`src/rtl/debug_pkg.sv`:
```
// debug_pkg: shared constants and state encoding for the MIPS debug step unit.
// Optional feature macro: DEBUG_FRAME_CKSUM_EN (appends an XOR checksum byte to each frame).
package debug_pkg;

  localparam int NB_DATA = 32;
  localparam int NB_ADDR = 5;
  localparam int NB_BYTE = 8;

  localparam logic [NB_BYTE-1:0] CMD_STEP = 8'h73;  // 's'
  localparam logic [NB_BYTE-1:0] CMD_RUN  = 8'h72;  // 'r'
  localparam logic [NB_BYTE-1:0] CMD_HALT = 8'h68;  // 'h'

`ifdef DEBUG_FRAME_CKSUM_EN
  localparam int FRAME_LEN = 6;
`else
  localparam int FRAME_LEN = 5;
`endif

  // Byte index width; 3 bits covers both the 5- and 6-byte frames.
  localparam int IDX_W = 3;

  typedef enum logic [2:0] {
    ST_IDLE    = 3'd0,
    ST_STEP    = 3'd1,
    ST_CAPTURE = 3'd2,
    ST_SEND    = 3'd3,
    ST_GAP     = 3'd4,
    ST_RUN     = 3'd5
  } state_t;

endpackage

```
`src/rtl/debug_step_unit_if.sv`:
```
// debug_step_unit_if: UART receive/transmit handshake seen by the debug unit.
// slave = debug unit side, master = UART side.
interface debug_step_unit_if;
  import debug_pkg::*;

  logic [NB_BYTE-1:0] rx_data;
  logic               rx_valid;
  logic               tx_busy;
  logic [NB_BYTE-1:0] tx_data;
  logic               tx_start;

  modport slave  (input  rx_data, rx_valid, tx_busy, output tx_data, tx_start);
  modport master (output rx_data, rx_valid, tx_busy, input  tx_data, tx_start);
endinterface

```
`src/rtl/debug_frame_tx.sv`:
```
// debug_frame_tx: captures the processor outputs on i_load and streams them
// as a byte frame (address byte, then result MSB first, optional checksum).
// Optional feature macro: DEBUG_FRAME_CKSUM_EN.
module debug_frame_tx
  import debug_pkg::*;
(
  input  logic               clk,
  input  logic               rst,
  input  logic               i_load,
  input  logic [NB_DATA-1:0] i_resultado,
  input  logic [NB_ADDR-1:0] i_direccion,
  input  logic               i_tx_busy,
  output logic               o_tx_start,
  output logic [NB_BYTE-1:0] o_tx_data,
  output logic               o_done
);

  state_t             r_state;
  logic [NB_ADDR-1:0] r_addr;
  logic [NB_DATA-1:0] r_res;
  logic [IDX_W-1:0]   r_idx;
  logic [NB_BYTE-1:0] w_frame [FRAME_LEN];
  logic               w_last;

  assign w_frame[0] = {{(NB_BYTE-NB_ADDR){1'b0}}, r_addr};

  genvar gi;
  generate
    for (gi = 0; gi < NB_DATA/NB_BYTE; gi++) begin : g_res_bytes
      assign w_frame[gi+1] = r_res[NB_DATA-1-NB_BYTE*gi -: NB_BYTE];
    end
  endgenerate

`ifdef DEBUG_FRAME_CKSUM_EN
  logic [NB_BYTE-1:0] r_cksum;
  logic [NB_BYTE-1:0] w_cksum;

  assign w_cksum = {{(NB_BYTE-NB_ADDR){1'b0}}, i_direccion}
                 ^ i_resultado[31:24] ^ i_resultado[23:16]
                 ^ i_resultado[15:8]  ^ i_resultado[7:0];
  assign w_frame[FRAME_LEN-1] = r_cksum;

  // Checksum is taken from the same inputs as the capture registers.
  always_ff @(posedge clk or negedge rst) begin
    if (!rst) begin
      r_cksum <= '0;
    end else if (i_load) begin
      r_cksum <= w_cksum;
    end
  end
`endif

  assign w_last     = (r_idx == IDX_W'(FRAME_LEN-1));
  assign o_tx_start = (r_state == ST_SEND) && !i_tx_busy;
  assign o_tx_data  = o_tx_start ? w_frame[r_idx] : '0;
  assign o_done     = (r_state == ST_GAP) && w_last;

  // Capture on load, then alternate SEND (wait for idle tx) and GAP per byte.
  always_ff @(posedge clk or negedge rst) begin
    if (!rst) begin
      r_state <= ST_IDLE;
      r_addr  <= '0;
      r_res   <= '0;
      r_idx   <= '0;
    end else if (i_load) begin
      r_state <= ST_SEND;
      r_addr  <= i_direccion;
      r_res   <= i_resultado;
      r_idx   <= '0;
    end else begin
      case (r_state)
        ST_SEND: if (!i_tx_busy) r_state <= ST_GAP;
        ST_GAP: begin
          if (w_last) begin
            r_state <= ST_IDLE;
          end else begin
            r_idx   <= r_idx + 1'b1;
            r_state <= ST_SEND;
          end
        end
        default: r_state <= ST_IDLE;
      endcase
    end
  end

endmodule

```
`src/rtl/debug_step_unit.sv`:
```
// debug_step_unit: decodes UART step/run/halt commands, drives the MIPS step
// input and sends a captured result frame after each step or halt.
// Optional feature macro: DEBUG_FRAME_CKSUM_EN (checksum byte, handled in debug_frame_tx).
module debug_step_unit
  import debug_pkg::*;
(
  input  logic               clk,
  input  logic               rst,
  debug_step_unit_if.slave   uart,
  input  logic [NB_DATA-1:0] i_resultado,
  input  logic [NB_ADDR-1:0] i_direccion,
  output logic               o_step,
  output logic [15:0]        o_step_cnt,
  output logic               o_busy
);

  state_t             r_state;
  logic               r_step;
  logic [15:0]        r_step_cnt;
  logic               w_load;
  logic               w_done;
  logic               w_tx_start;
  logic [NB_BYTE-1:0] w_tx_data;

  assign w_load        = (r_state == ST_CAPTURE);
  assign o_step        = r_step;
  assign o_step_cnt    = r_step_cnt;
  assign o_busy        = (r_state != ST_IDLE);
  assign uart.tx_start = w_tx_start;
  assign uart.tx_data  = w_tx_data;

  // Command decode and step control; SEND covers the whole frame transfer.
  always_ff @(posedge clk or negedge rst) begin
    if (!rst) begin
      r_state <= ST_IDLE;
      r_step  <= 1'b0;
    end else begin
      case (r_state)
        ST_IDLE: begin
          if (uart.rx_valid && uart.rx_data == CMD_STEP) begin
            r_state <= ST_STEP;
            r_step  <= 1'b1;
          end else if (uart.rx_valid && uart.rx_data == CMD_RUN) begin
            r_state <= ST_RUN;
            r_step  <= 1'b1;
          end
        end
        ST_STEP: begin
          r_state <= ST_CAPTURE;
          r_step  <= 1'b0;
        end
        ST_RUN: begin
          if (uart.rx_valid && uart.rx_data == CMD_HALT) begin
            r_state <= ST_CAPTURE;
            r_step  <= 1'b0;
          end
        end
        ST_CAPTURE: r_state <= ST_SEND;
        ST_SEND:    if (w_done) r_state <= ST_IDLE;
        default: begin
          r_state <= ST_IDLE;
          r_step  <= 1'b0;
        end
      endcase
    end
  end

  // Saturating count of cycles with the step output high.
  always_ff @(posedge clk or negedge rst) begin
    if (!rst) begin
      r_step_cnt <= '0;
    end else if (r_step && r_step_cnt != 16'hFFFF) begin
      r_step_cnt <= r_step_cnt + 16'd1;
    end
  end

  debug_frame_tx u_frame_tx (
    .clk        (clk),
    .rst        (rst),
    .i_load     (w_load),
    .i_resultado(i_resultado),
    .i_direccion(i_direccion),
    .i_tx_busy  (uart.tx_busy),
    .o_tx_start (w_tx_start),
    .o_tx_data  (w_tx_data),
    .o_done     (w_done)
  );

endmodule

```
`src/flat_wrapper.sv`:
```
// flat-port wrapper written by rule: the top's interface ports become plain ports
module debug_step_unit_flat import debug_pkg::*;
  (clk, rst, i_resultado, i_direccion, o_step, o_step_cnt, o_busy, uart_rx_data, uart_rx_valid, uart_tx_busy, uart_tx_data, uart_tx_start);
  debug_step_unit_if uart_i ();
  input  logic clk;
  input  logic rst;
  input  logic [NB_DATA-1:0] i_resultado;
  input  logic [NB_ADDR-1:0] i_direccion;
  output logic o_step;
  output logic [15:0] o_step_cnt;
  output logic o_busy;
  input wire logic [$bits(uart_i.rx_data)-1:0] uart_rx_data;
  input wire logic [$bits(uart_i.rx_valid)-1:0] uart_rx_valid;
  input wire logic [$bits(uart_i.tx_busy)-1:0] uart_tx_busy;
  output wire logic [$bits(uart_i.tx_data)-1:0] uart_tx_data;
  output wire logic [$bits(uart_i.tx_start)-1:0] uart_tx_start;
  assign uart_i.rx_data = uart_rx_data;
  assign uart_i.rx_valid = uart_rx_valid;
  assign uart_i.tx_busy = uart_tx_busy;
  assign uart_tx_data = uart_i.tx_data;
  assign uart_tx_start = uart_i.tx_start;
  debug_step_unit u_core (.clk(clk), .rst(rst), .uart(uart_i), .i_resultado(i_resultado), .i_direccion(i_direccion), .o_step(o_step), .o_step_cnt(o_step_cnt), .o_busy(o_busy));
endmodule
```
`config.mk`:
```
export PLATFORM = ihp-sg13g2
export DESIGN_NAME = debug_step_unit_flat
export DESIGN_NICKNAME = d
export VERILOG_FILES = /design/src/rtl/debug_pkg.sv /design/src/rtl/debug_step_unit_if.sv /design/src/rtl/debug_frame_tx.sv /design/src/rtl/debug_step_unit.sv /design/src/flat_wrapper.sv
export SDC_FILE = /design/constraint.sdc
export NUM_CORES = 1
export LEC_CHECK = 0
export BUFFER_PORTS_ARGS = -buffer_cell sg13g2_buf_4
export CAP_MARGIN = 15
export CORE_MARGIN = 22
export CORE_UTILIZATION = 40
export DETAILED_ROUTE_END_ITERATION = 16
export GPL_TIMING_DRIVEN = 0
export SYNTH_ARGS = -nofsm -noshare
export SYNTH_HDL_FRONTEND = slang
export SYNTH_SLANG_ARGS = --single-unit
```
`constraint.sdc`:
```
create_clock -name clk -period 3.44 [get_ports clk]
set_clock_uncertainty 0.2 [all_clocks]
set_input_delay 1.032 -clock clk [delete_from_list [all_inputs] [get_ports clk]]
set_output_delay 1.032 -clock clk [all_outputs]
set_load 0.01 [all_outputs]
```
==> Yosys cells after proc, flatten, opt, wreduce, memory -nomap -nowiden <==
Cells that the tools add are included.
{ "classes": {"magnitude_cmp": 1, "n_mux": 20, "bitwise": 2, "n_addsub": 2, "reduce_logical": 14, "eq_ne": 16} }
{ "ops": {"columns": ["op", "n"], "rows": [
  ["$mux 3", 9],
  ["$bmux 8 s3", 1],
  ["$eq 8x7->1 const B", 3],
  ["$mux 8", 3],
  ["$add 16x1->16 const B", 1],
  ["$ne 16x16->1 const B", 1],
  ["$pmux 3 s5", 1],
  ["$eq 3x2->1 const B", 3],
  ["$eq 3x3->1 const B", 3],
  ["$logic_and 1x1->1", 6],
  ["$pmux 3 s2", 1],
  ["$reduce_and 3->1", 2],
  ["$ge 4x4->1 const B", 1],
  ["$ne 2x2->1 const B", 2],
  ["$not 3->4", 1],
  ["$add 3x1->3 const B", 1],
  ["$eq 3x1->1 const B", 1],
  ["$logic_not 3->1", 1],
  ["$mux 1", 3],
  ["$ne 3x1->1 const B", 1],
  ["$ne 3x3->1 const B", 1],
  ["$pmux 1 s3", 1],
  ["$reduce_bool 3->1", 1],
  ["$mux 2", 1],
  ["6 further kinds", 6]
]} }
{ "word_totals": {"inputBits": 49, "register_bits": 63, "elab_cells": 62} }

==> Logic depth before layout (Yosys ltp) <==
Gate-level depths: netlist (run 1).
{ "logic_depth": {"word_depth": 5, "ltp_mapped": 5} }

==> By module <==
From an unflattened synthesis (run 1), not the netlist that was laid out.
{ "unflattened": {"hier_cells": 267, "area_unflattened_um2": 5566.4} }
{ "by_module_without_submodules": {"columns": ["module", "cells_each", "n_inst", "area_per_inst_um2"], "rows": [
  ["debug_frame_tx", 155, 1, 3699.4],
  ["debug_step_unit", 112, 1, 1867.0]
]} }

==> Worst setup path after synthesis (run 1) <==
No wires, ideal clock.
{ "synth_path": {"kind": "input port to output port", "startpoint": "input uart_tx_busy", "endpoint": "output uart_tx_data[5]", "arrival_time_ps": 1349, "path_stages": 3, "n_path_buf": 1, "setup_slack_ps": 859, "cell_sequence": "nand2b_1 buf_1 a21oi_1"} }
{ "synth_via": {"elab_chain_cells": 3} }
{ "synth_lines": {"columns": ["item", "line", "source"], "rows": [
  ["start: declaration", "flat_wrapper.sv:14", "input wire logic [$bits(uart_i.tx_busy)-1:0] uart_tx_busy;"],
  ["$logic_not 1->1", null, null],
  ["$logic_and 1x1->1", "debug_frame_tx.sv:54", "assign o_tx_start = (r_state == ST_SEND) && !i_tx_busy;"],
  ["$mux 8", "debug_frame_tx.sv:55", "assign o_tx_data = o_tx_start ? w_frame[r_idx] : '0;"],
  ["end: declaration", "flat_wrapper.sv:15", "output wire logic [$bits(uart_i.tx_data)-1:0] uart_tx_data;"]
]} }
Every way passes these cells.

==> Worst setup path after layout (run 1) <==
Ends and elaborated chain as after synthesis.

==> impl_metrics.yaml, run 1 <==
power_and_ir_drop:
  clkPwrFrac_pct: 20.8
  power.net_switching_uw: 551
  pwr-share-comb_pct: 24.9
  pwr_density_cell_nw_per_um2: 388
  p_leak_nw: 432
  p_sw_share_pct: 20.7
  p_seq_share_pct: 54.3
  ir_drop_mv: 5.10
  p_int_mw: 2.11
clocking:
  htreeDepth: 4
  cts_tree: "done"
  clkTransAtPathRegs_ns: 0.03
  cts_root_buffer: "buf_4"
  cts_setup_buffers: 0
  cts-buffers-inserted: 17
  worstSkewPairLatency_ns: 0.32
  cts_buffer_depth: 2
  ctsResizeCount: 0
  clock-sinks: 62
  postCtsHoldBufs: 0
finish:
  filler_cell_count: 719
  drive_above_1_share_pct: 27.1
  antennaDiodeCount: 0
  seqCellArea_sq_um: 3040
  syn_to_final_growth_pct: 30.6
  multiInputGateArea_sq_um: 2110
  fin_area_sq_um: 6860
  nets: 400
sta:
  maxSlewHeadroom_pct: 85.9
  fin_setup_tns_ns: 0
  drv_slew: 0
  fin_crit_ns: 2.94
  rsz0062_at_grt: "false"
  setup_violations: 0
  timing.fmax_mhz: 340
  post-route-period-util_pct: 85.5
  hold_viol: 0
  drv_fanout: 1
  tightestPinTransition_ns: 0.353
floorplanning:
  initial_utilization_pct: 40.5
  die_w_um: 159
  die_y_um: 159
  ios: 76
  n_tap_cell: 0
  fp-row-count: 30
  die-area_sq_um: 25200
  core_sq_um: 13000
detailed_routing:
  routed_wl_mm: 10.7
  dr_wl_metal3_mm: 4.90
  drtIter0Drc: 63
  top_layer: "Metal5"
  routedWlPerCell_um: 30.6
  wl_metal4_um: 55
  vias: 2115
  detail-route-antenna-nets: 0
  routedLengthmetal2_mm: 5.78
  drt-pass1-iter-count: 4
  vias_per_cell: 6.03
  drc_errors: 0
outcome:
  failed_checks: "fanout limit"
  outcome: "complete, but fails checks"
setup_path:
  crit_path_max_fanout: 8
  crit_family: "buffers and inverters"
  cp_cell_sequence: "buf_4, nand2b_1, buf_1, buf_1, a21oi_1, buf_4"
  worst-path-buf-inv: 4
  arrival_ns: 1.71
  critPathMaxStageDelay_ns: 0.19
  cp-start-kind: "input port"
  critPathKind: "in2out"
  cp_data_required_time_ns: 2.21
  slowest_stage: "buf_1"
  end_kind: "primary output"
synth:
  yosys_most_used_dff: "dfrbpq_1"
  yosys-top-cells-count: "62 x dfrbpq_1, 43 x mux2_1, 15 x nor2_1, 11 x nand2_1"
  synthCells: 241
  yosysTopAreaCell: "dfrbpq_1"
  syn_avg_cell_area_sq_um: 21.8
  yosysTopAreaCellShare_pct: 57.8
  ys_top_cells_by_area: "dfrbpq_1 58%, mux2_1 15%, mux4_1 3.6%"
  syn_area_sq_um: 5250
  yosysMostFrequentCell: "dfrbpq_1"
  seq_area_frac_synth_pct: 57.8
  ys_ff_latch: 62
  synth_nets: 290
  ys.warnings.count: 1
  yosysUniqueCellTypes: 28
placement:
  place.gp.congestion: 0.527
  place.port_buffers: 75
  dpl.hpwl_mm: 8.41
  place_area_sq_um: 6460
global_routing:
  grt_pass1_wl_mm: 16.7
  grt_pass1_vias: 2422
  track_usage_pct: 5.97
  antenna_found_initial: 0
  overflow: 0
  grt_max_degree: 17
job:
  drv_cap: 0
worst_hold_path:
  hp-class: "reg2reg"
power by group through the flow:
stage	clock, mW	combinational, mW	sequential [mW]
after floorplan	0	0.481	1.42
after global placement	0	0.641	1.45
after detailed placement	0	0.669	1.46
after CTS	0.565	0.673	1.45
after global routing	0.595	0.720	1.47
final	0.554	0.663	1.44
cell families (layout without fill, tap and decap cells):
family          after synthesis  after routing  share of synthesized area (%)
simple gates                 80             80                           14.4
flops                        62             62                           57.8
mux                          48             48                           18.5
compound gates               27             27                           5.14
buf+inv                      16            126                           1.97
xor+xnor                      8              8                           2.21
placed cells by master, fill, tap and decap left out, types with 3 or more instances in the layout:
cell type,n
nand3b_1,5
mux4_1,5
nand3_1,7
and2_1,4
nor4_1,3
nand2_1,11
buf_4,76
buf_1,23
buf_8,16
o21ai_1,5
nor2_1,15
nor2b_1,6
dfrbpq_1,62
a21oi_1,10
nand2b_1,8
xor2_1,3
inv_1,10
nand4_1,5
nor3_1,5
xnor2_1,5
a22oi_1,10
mux2_1,43
or2_1,4
layout make-up:
| type | count | area share (%) |
|---|---|---|
| Inverter | 8 | 0.635 |
| Multi-Input combinational cell | 163 | 30.8 |
| Buffer | 8 | 0.873 |
| Clock inverter | 2 | 0.159 |
| Clock buffer | 17 | 5.71 |
| Timing Repair Buffer | 91 | 17.6 |
| Sequential cell | 62 | 44.3 |
state kept, by name, indices dropped and copies added, names as in the netlist:
signal,count
u_core.u_frame_tx.r_res,32
u_core.u_frame_tx.r_state,2
u_core.u_frame_tx.r_idx,3
u_core.u_frame_tx.r_addr,5
u_core.o_step,1
u_core.o_step_cnt,16
u_core.r_state,3
worst register-to-register path, stage by stage, from the launching register on:
cell and delay (ns):
dfrbpq_1 0.23, nand4_1 0.25, nor4_2 0.24, nand4_1 0.31
a21oi_1 0.13
per-layer routing:
metal,GRT usage (%),vias up
Metal3,9.87,16
Metal5,0,-
Metal2,14.6,958
Metal1,-,1139
Metal4,0,2
metrics by stage:
stage / hold slack, ns / cells / total power, mW / utilization [%] / setup slack [ns]
after detailed placement: 0.0938 / 332 / 2.12 / 49.8 / 0.505
after global routing: 0.126 / 351 / 2.78 / 53.0 / 0.425
after global placement: 0.0868 / 316 / 2.09 / 48.9 / 0.599
after CTS: 0.103 / 351 / 2.69 / 53.0 / 0.501
after floorplan: 0.0953 / 241 / 1.91 / - / 0.859
final: 0.0993 / 351 / 2.66 / 53.0 / 0.498
final timing paths:
check                                                        from                                 to  slack [ns]  cells past startpoint
worst max-delay path                                 uart_tx_busy                    uart_tx_data[5]        0.50                      6
max in group asynchronous                                     rst   u_core.o_step_cnt[6]$_DFFE_PN0P_        1.57                      4
worst min-delay path            u_core.o_step_cnt[12]$_DFFE_PN0P_  u_core.o_step_cnt[12]$_DFFE_PN0P_         0.1                      1
worst max register to register   u_core.o_step_cnt[9]$_DFFE_PN0P_   u_core.o_step_cnt[0]$_DFFE_PN0P_        1.95                      4
min in group asynchronous                                     rst   u_core.o_step_cnt[4]$_DFFE_PN0P_        0.88                      2
worst min register to register  u_core.o_step_cnt[12]$_DFFE_PN0P_  u_core.o_step_cnt[12]$_DFFE_PN0P_         0.1                      1
No activity file was read; power rests on OpenSTA's default activity.
==> run 2, diff against run 1 <==
--- a/config.mk
+++ b/config.mk
@@ -11,6 +11,7 @@
 export CORE_UTILIZATION = 40
 export DETAILED_ROUTE_END_ITERATION = 16
 export GPL_TIMING_DRIVEN = 0
+export MAX_ROUTING_LAYER = Metal4
 export SYNTH_ARGS = -nofsm -noshare
 export SYNTH_HDL_FRONTEND = slang
 export SYNTH_SLANG_ARGS = --single-unit
==> impl_metrics.yaml, run 2 (synthesis results as in run 1) <==
setup_path:
  end_kind: "primary output"
  cp-start-kind: "input port"
  cp_data_required_time_ns: 2.21
  startpoint: "uart_tx_busy"
  rr_startpoint: "u_core.o_step_cnt[9]$_DFFE_PN0P_"
  crit_path_max_fanout: 8
  arrival_ns: 1.70
  critPathKind: "in2out"
global_routing:
  grt_pass1_wl_mm: 16.7
  grt_max_degree: 17
  track_usage_pct: 8.31
  antenna_found_initial: 0
  grt_pass1_vias: 2420
  overflow: 0
worst_hold_path:
  hp-class: "reg2reg"
  holdCritStartpoint: "u_core.o_step_cnt[12]$_DFFE_PN0P_"
clocking:
  cts-buffers-inserted: 17
  htreeDepth: 4
  worstSkewPairLatency_ns: 0.32
  postCtsHoldBufs: 0
  clkTransAtPathRegs_ns: 0.03
  cts_root_buffer: "buf_4"
  ctsResizeCount: 0
  cts_setup_buffers: 0
  clock-sinks: 62
  cts_tree: "done"
  cts_buffer_depth: 2
power_and_ir_drop:
  pwr-share-comb_pct: 24.9
  p_seq_share_pct: 54.2
  ir_drop_mv: 5.10
  power.net_switching_uw: 554
  p_sw_share_pct: 20.8
  clkPwrFrac_pct: 20.9
  pwr_density_cell_nw_per_um2: 389
  p_int_mw: 2.11
  p_leak_nw: 432
finish:
  regMostFlops: "u_core.u_frame_tx.r_res"
  nets: 400
  syn_to_final_growth_pct: 30.6
  largest_register_ffs: 32
  multiInputGateArea_sq_um: 2110
  mostFrequentLayoutCell: "buf_4"
  layout_common_cells: "76 x buf_4, 62 x dfrbpq_1, 43 x mux2_1"
  seqCellArea_sq_um: 3040
  antennaDiodeCount: 0
  drive_above_1_share_pct: 27.1
  filler_cell_count: 719
outcome:
  failed_checks: "fanout limit"
  outcome: "complete, but fails checks"
sta:
  tightestPinTransition_ns: 0.358
  timing.fmax_mhz: 342
  maxSlewHeadroom_pct: 85.7
  drv_fanout: 1
  rsz0062_at_grt: "false"
  post-route-period-util_pct: 85.1
  drv_slew: 0
  fin_ws_ns: 0.512
  fin_setup_tns_ns: 0
  fin_crit_ns: 2.93
  hold_viol: 0
  setup_violations: 0
floorplanning:
  core_sq_um: 13000
  n_tap_cell: 0
  die-area_sq_um: 25200
  ios: 76
  fp-row-count: 30
  die_w_um: 159
  die_y_um: 159
  initial_utilization_pct: 40.5
detailed_routing:
  drc_errors: 0
  routed_wl_mm: 10.7
  drt-pass1-iter-count: 4
  vias: 2118
  routedWlPerCell_um: 30.5
  drtIter0Drc: 58
  vias_per_cell: 6.03
  detail-route-antenna-nets: 0
job:
  drv_cap: 0
placement:
  dpl.hpwl_mm: 8.41
  pre_cts_ws_ns: 0.505
  place.port_buffers: 75
  place.gp.congestion: 0.654
## run 2: cell counts in the layout (fill, tap and decap cells not counted)
Identical to the previous run, type by type.
## run 2: routing by layer
metal | vias to the layer above | global-route usage (%) | routed length (um)
Metal5 | - | - | 0
Metal4 | 0 | 0 | 53
Metal3 | 21 | 9.83 | 4880
Metal2 | 959 | 14.6 | 5780
Metal1 | 1138 | - | -
## run 2: worst max-delay path, cell delays in order
cell	delay, ns
buf_4	0.06
nand2b_1	0.07
buf_1	0.12
buf_1	0.18
a21oi_1	0.11
buf_4	0.12
## run 2: final cells by class
class                           instances  share of cell area (%)
Sequential cell                        62                    44.3
Multi-Input combinational cell        163                    30.8
Timing Repair Buffer                   91                    17.6
Clock buffer                           17                    5.71
Buffer                                  8                   0.873
Inverter                                8                   0.635
Clock inverter                          2                   0.159
## run 2: path summary, 6_finish.rpt
check                                                     to  slack (ns)  cells past startpoint
max                                          uart_tx_data[5]        0.51                      6
min                        u_core.o_step_cnt[12]$_DFFE_PN0P_         0.1                      1
max reg2reg                 u_core.o_step_cnt[0]$_DFFE_PN0P_        1.95                      4
min reg2reg                u_core.o_step_cnt[12]$_DFFE_PN0P_         0.1                      1
max in group asynchronous   u_core.o_step_cnt[6]$_DFFE_PN0P_        1.57                      4
min in group asynchronous   u_core.o_step_cnt[4]$_DFFE_PN0P_        0.88                      2
## run 2: power by group through the flow
stage,combinational (mW),clock (mW),sequential [mW]
floorplan,0.481,0,1.42
detailed placement,0.669,0,1.46
global route,0.720,0.595,1.47
finish,0.664,0.556,1.45
global placement,0.641,0,1.45
CTS,0.673,0.565,1.45
## run 2: metrics by stage
stage	instance area [sq um]	power, mW	util (%)	hold WS (ns)	std cells
3_5_place_dp	6460	2.12	49.8	0.0938	332
5_1_grt	6860	2.78	53.0	0.126	351
6_report	6860	2.67	53.0	0.0993	351
3_3_place_gp	6340	2.09	48.9	0.0868	316
4_1_cts	6860	2.69	53.0	0.103	351
2_1_floorplan	5250	1.91	-	0.0953	241
==> run 3, diff against run 2 <==
--- a/config.mk
+++ b/config.mk
@@ -12,6 +12,8 @@
 export DETAILED_ROUTE_END_ITERATION = 16
 export GPL_TIMING_DRIVEN = 0
 export MAX_ROUTING_LAYER = Metal4
+export PLACE_DENSITY = 0.62
 export SYNTH_ARGS = -nofsm -noshare
 export SYNTH_HDL_FRONTEND = slang
+export SYNTH_HIERARCHICAL = 1
 export SYNTH_SLANG_ARGS = --single-unit
==> impl_metrics.yaml, run 3 <==
finish:
  largest_register_ffs: 32
  syn_to_final_growth_pct: 29.3
  nets: 429
  antennaDiodeCount: 0
  seqCellArea_sq_um: 3040
  regMostFlops: "u_core/u_frame_tx/r_res"
  filler_cell_count: 767
  drive_above_1_share_pct: 29.7
  mostFrequentLayoutCell: "buf_4"
  layout_common_cells: "76 x buf_4, 62 x dfrbpq_1, 48 x mux2_1"
  multiInputGateArea_sq_um: 2300
sta:
  maxSlewHeadroom_pct: 87.3
  drv_slew: 0
  post-route-period-util_pct: 84.8
  drv_fanout: 1
  timing.fmax_mhz: 343
  hold_viol: 0
  rsz0062_at_grt: "false"
  setup_violations: 0
  fin_setup_tns_ns: 0
  fin_crit_ns: 2.92
  tightestPinTransition_ns: 0.318
clocking:
  cts_buffer_depth: 2
  htreeDepth: 4
  ctsResizeCount: 0
  cts_setup_buffers: 0
  cts-buffers-inserted: 17
  clkTransAtPathRegs_ns: 0.03
  clock-sinks: 62
  worstSkewPairLatency_ns: 0.33
  cts_root_buffer: "buf_4"
  postCtsHoldBufs: 0
  cts_tree: "done"
synth:
  seq_area_frac_synth_pct: 54.6
  synthCells: 267
  yosys-top-cells-count: "62 x dfrbpq_1, 48 x mux2_1, 20 x a21oi_1, 15 x nand2_1, 15 x nand3b_1"
  syn_avg_cell_area_sq_um: 20.8
  ys_top_cells_by_area: "dfrbpq_1 55%, mux2_1 16%, nand3b_1 3.4%"
  yosysTopAreaCell: "dfrbpq_1"
  yosysMostFrequentCell: "dfrbpq_1"
  ys_ff_latch: 62
  yosysTopAreaCellShare_pct: 54.6
  syn_area_sq_um: 5570
  yosysUniqueCellTypes: 32
  ys.warnings.count: 5
  yosys_most_used_dff: "dfrbpq_1"
  synth_nets: 316
detailed_routing:
  routedLengthmetal2_mm: 5.87
  routed_wl_mm: 11.2
  wl_metal4_um: 217
  drtIter0Drc: 88
  routedWlPerCell_um: 29.3
  drc_errors: 0
  vias: 2268
  detail-route-antenna-nets: 0
  vias_per_cell: 5.97
  dr_wl_metal3_mm: 5.07
  drt-pass1-iter-count: 4
setup_path:
  slowest_stage: "buf_1"
  cp_data_required_time_ns: 2.21
  crit_path_max_fanout: 8
  arrival_ns: 1.68
  critPathMaxStageDelay_ns: 0.15
  cp-start-kind: "input port"
  end_kind: "primary output"
  cp_cell_sequence: "buf_4, nand2b_1, buf_8, buf_1, a21oi_1, buf_4"
  critPathKind: "in2out"
  path_common_cell: "buf_4"
global_routing:
  overflow: 0
  track_usage_pct: 8.49
  grt_max_degree: 17
  grt_pass1_wl_mm: 17.5
  antenna_found_initial: 0
  grt_pass1_vias: 2540
power_and_ir_drop:
  ir_drop_mv: 4.25
  pwr_density_cell_nw_per_um2: 366
  p_total_mw: 2.64
  p_leak_nw: 465
floorplanning:
  die-area_sq_um: 26200
  n_tap_cell: 0
  die_y_um: 162
  fp-row-count: 31
  die_w_um: 162
  ios: 76
  core_sq_um: 13800
  initial_utilization_pct: 40.4
outcome:
  failed_checks: "fanout limit"
  outcome: "complete, but fails checks"
placement:
  place.port_buffers: 75
  place.gp.congestion: 0.645
  dpl.hpwl_mm: 8.79
worst_hold_path:
  hp-class: "reg2reg"
job:
  drv_cap: 0
-- run 3: worst max-delay path, delay by kind of cell --
family,cells,cell delay [ns]
AO/OA/AOI/OAI,1,0.13
buffers and inverters,4,0.43
AND/OR/NAND/NOR,1,0.10
-- run 3: metal layers --
layer / up-vias / track usage (%) / part of all wire (%)
Metal1: 1235 / - / -
Metal2: 1013 / 15.3 / 53
Metal3: 20 / 9.74 / 45
Metal4: 0 / 0 / 1.9
Metal5: - / - / 0
-- run 3: final timing paths --
check,startpoint,endpoint,slack (ns),cells past startpoint
max in group asynchronous,rst,u_core/u_frame_tx/r_res[20]$_DFFE_PN0P_,1.64,4
min in group asynchronous,rst,u_core/u_frame_tx/r_res[8]$_DFFE_PN0P_,0.85,2
worst min register to register,u_core/u_frame_tx/r_addr[4]$_DFFE_PN0P_,u_core/u_frame_tx/r_addr[4]$_DFFE_PN0P_,0.12,1
worst max register to register,u_core/u_frame_tx/r_idx[1]$_DFFE_PN0P_,u_core/r_state[0]$_DFFE_PN0P_,1.86,8
worst min-delay path,u_core/u_frame_tx/r_addr[4]$_DFFE_PN0P_,u_core/u_frame_tx/r_addr[4]$_DFFE_PN0P_,0.12,1
worst max-delay path,uart_tx_busy,uart_tx_data[4],0.52,6
-- run 3: report_power, final --
group | switching [mW] | internal, mW
clock network | 0.197 | 0.351
logic | 0.227 | 0.403
registers | 0.112 | 1.35
total | 0.536 | 2.10
-- run 3: cell type report --
class / count / share of cell area (%)
sequential: 62 / 42.2
multi-input combinational: 186 / 31.9
timing repair buffer: 94 / 17.0
clock buffer: 17 / 5.45
buffer: 10 / 2.57
inverter: 9 / 0.681
clock inverter: 2 / 0.151
-- run 3: through the flow --
| stage | instance area [sq um] | cells | hold slack [ns] | setup WS (ns) | util, % |
|---|---|---|---|---|---|
| floorplan | 5570 | 267 | 0.0986 | 0.892 | - |
| global placement | 6660 | 342 | 0.108 | 0.678 | 48.3 |
| detailed placement | 6790 | 361 | 0.110 | 0.479 | 49.3 |
| CTS | 7200 | 380 | 0.118 | 0.480 | 52.2 |
| global route | 7200 | 380 | 0.123 | 0.440 | 52.2 |
| finish | 7200 | 380 | 0.115 | 0.525 | 52.2 |
-- run 3: kinds of logic after synthesis --
group | after synthesis | synth area share [%]
xor gates and xnor gates | 5 | 1.30
muxes | 53 | 17.4
buffers and inverters | 19 | 4.20
AOI/OAI and AO/OA | 40 | 7.00
DFF | 62 | 54.6
and+or+nand+nor | 88 | 15.5
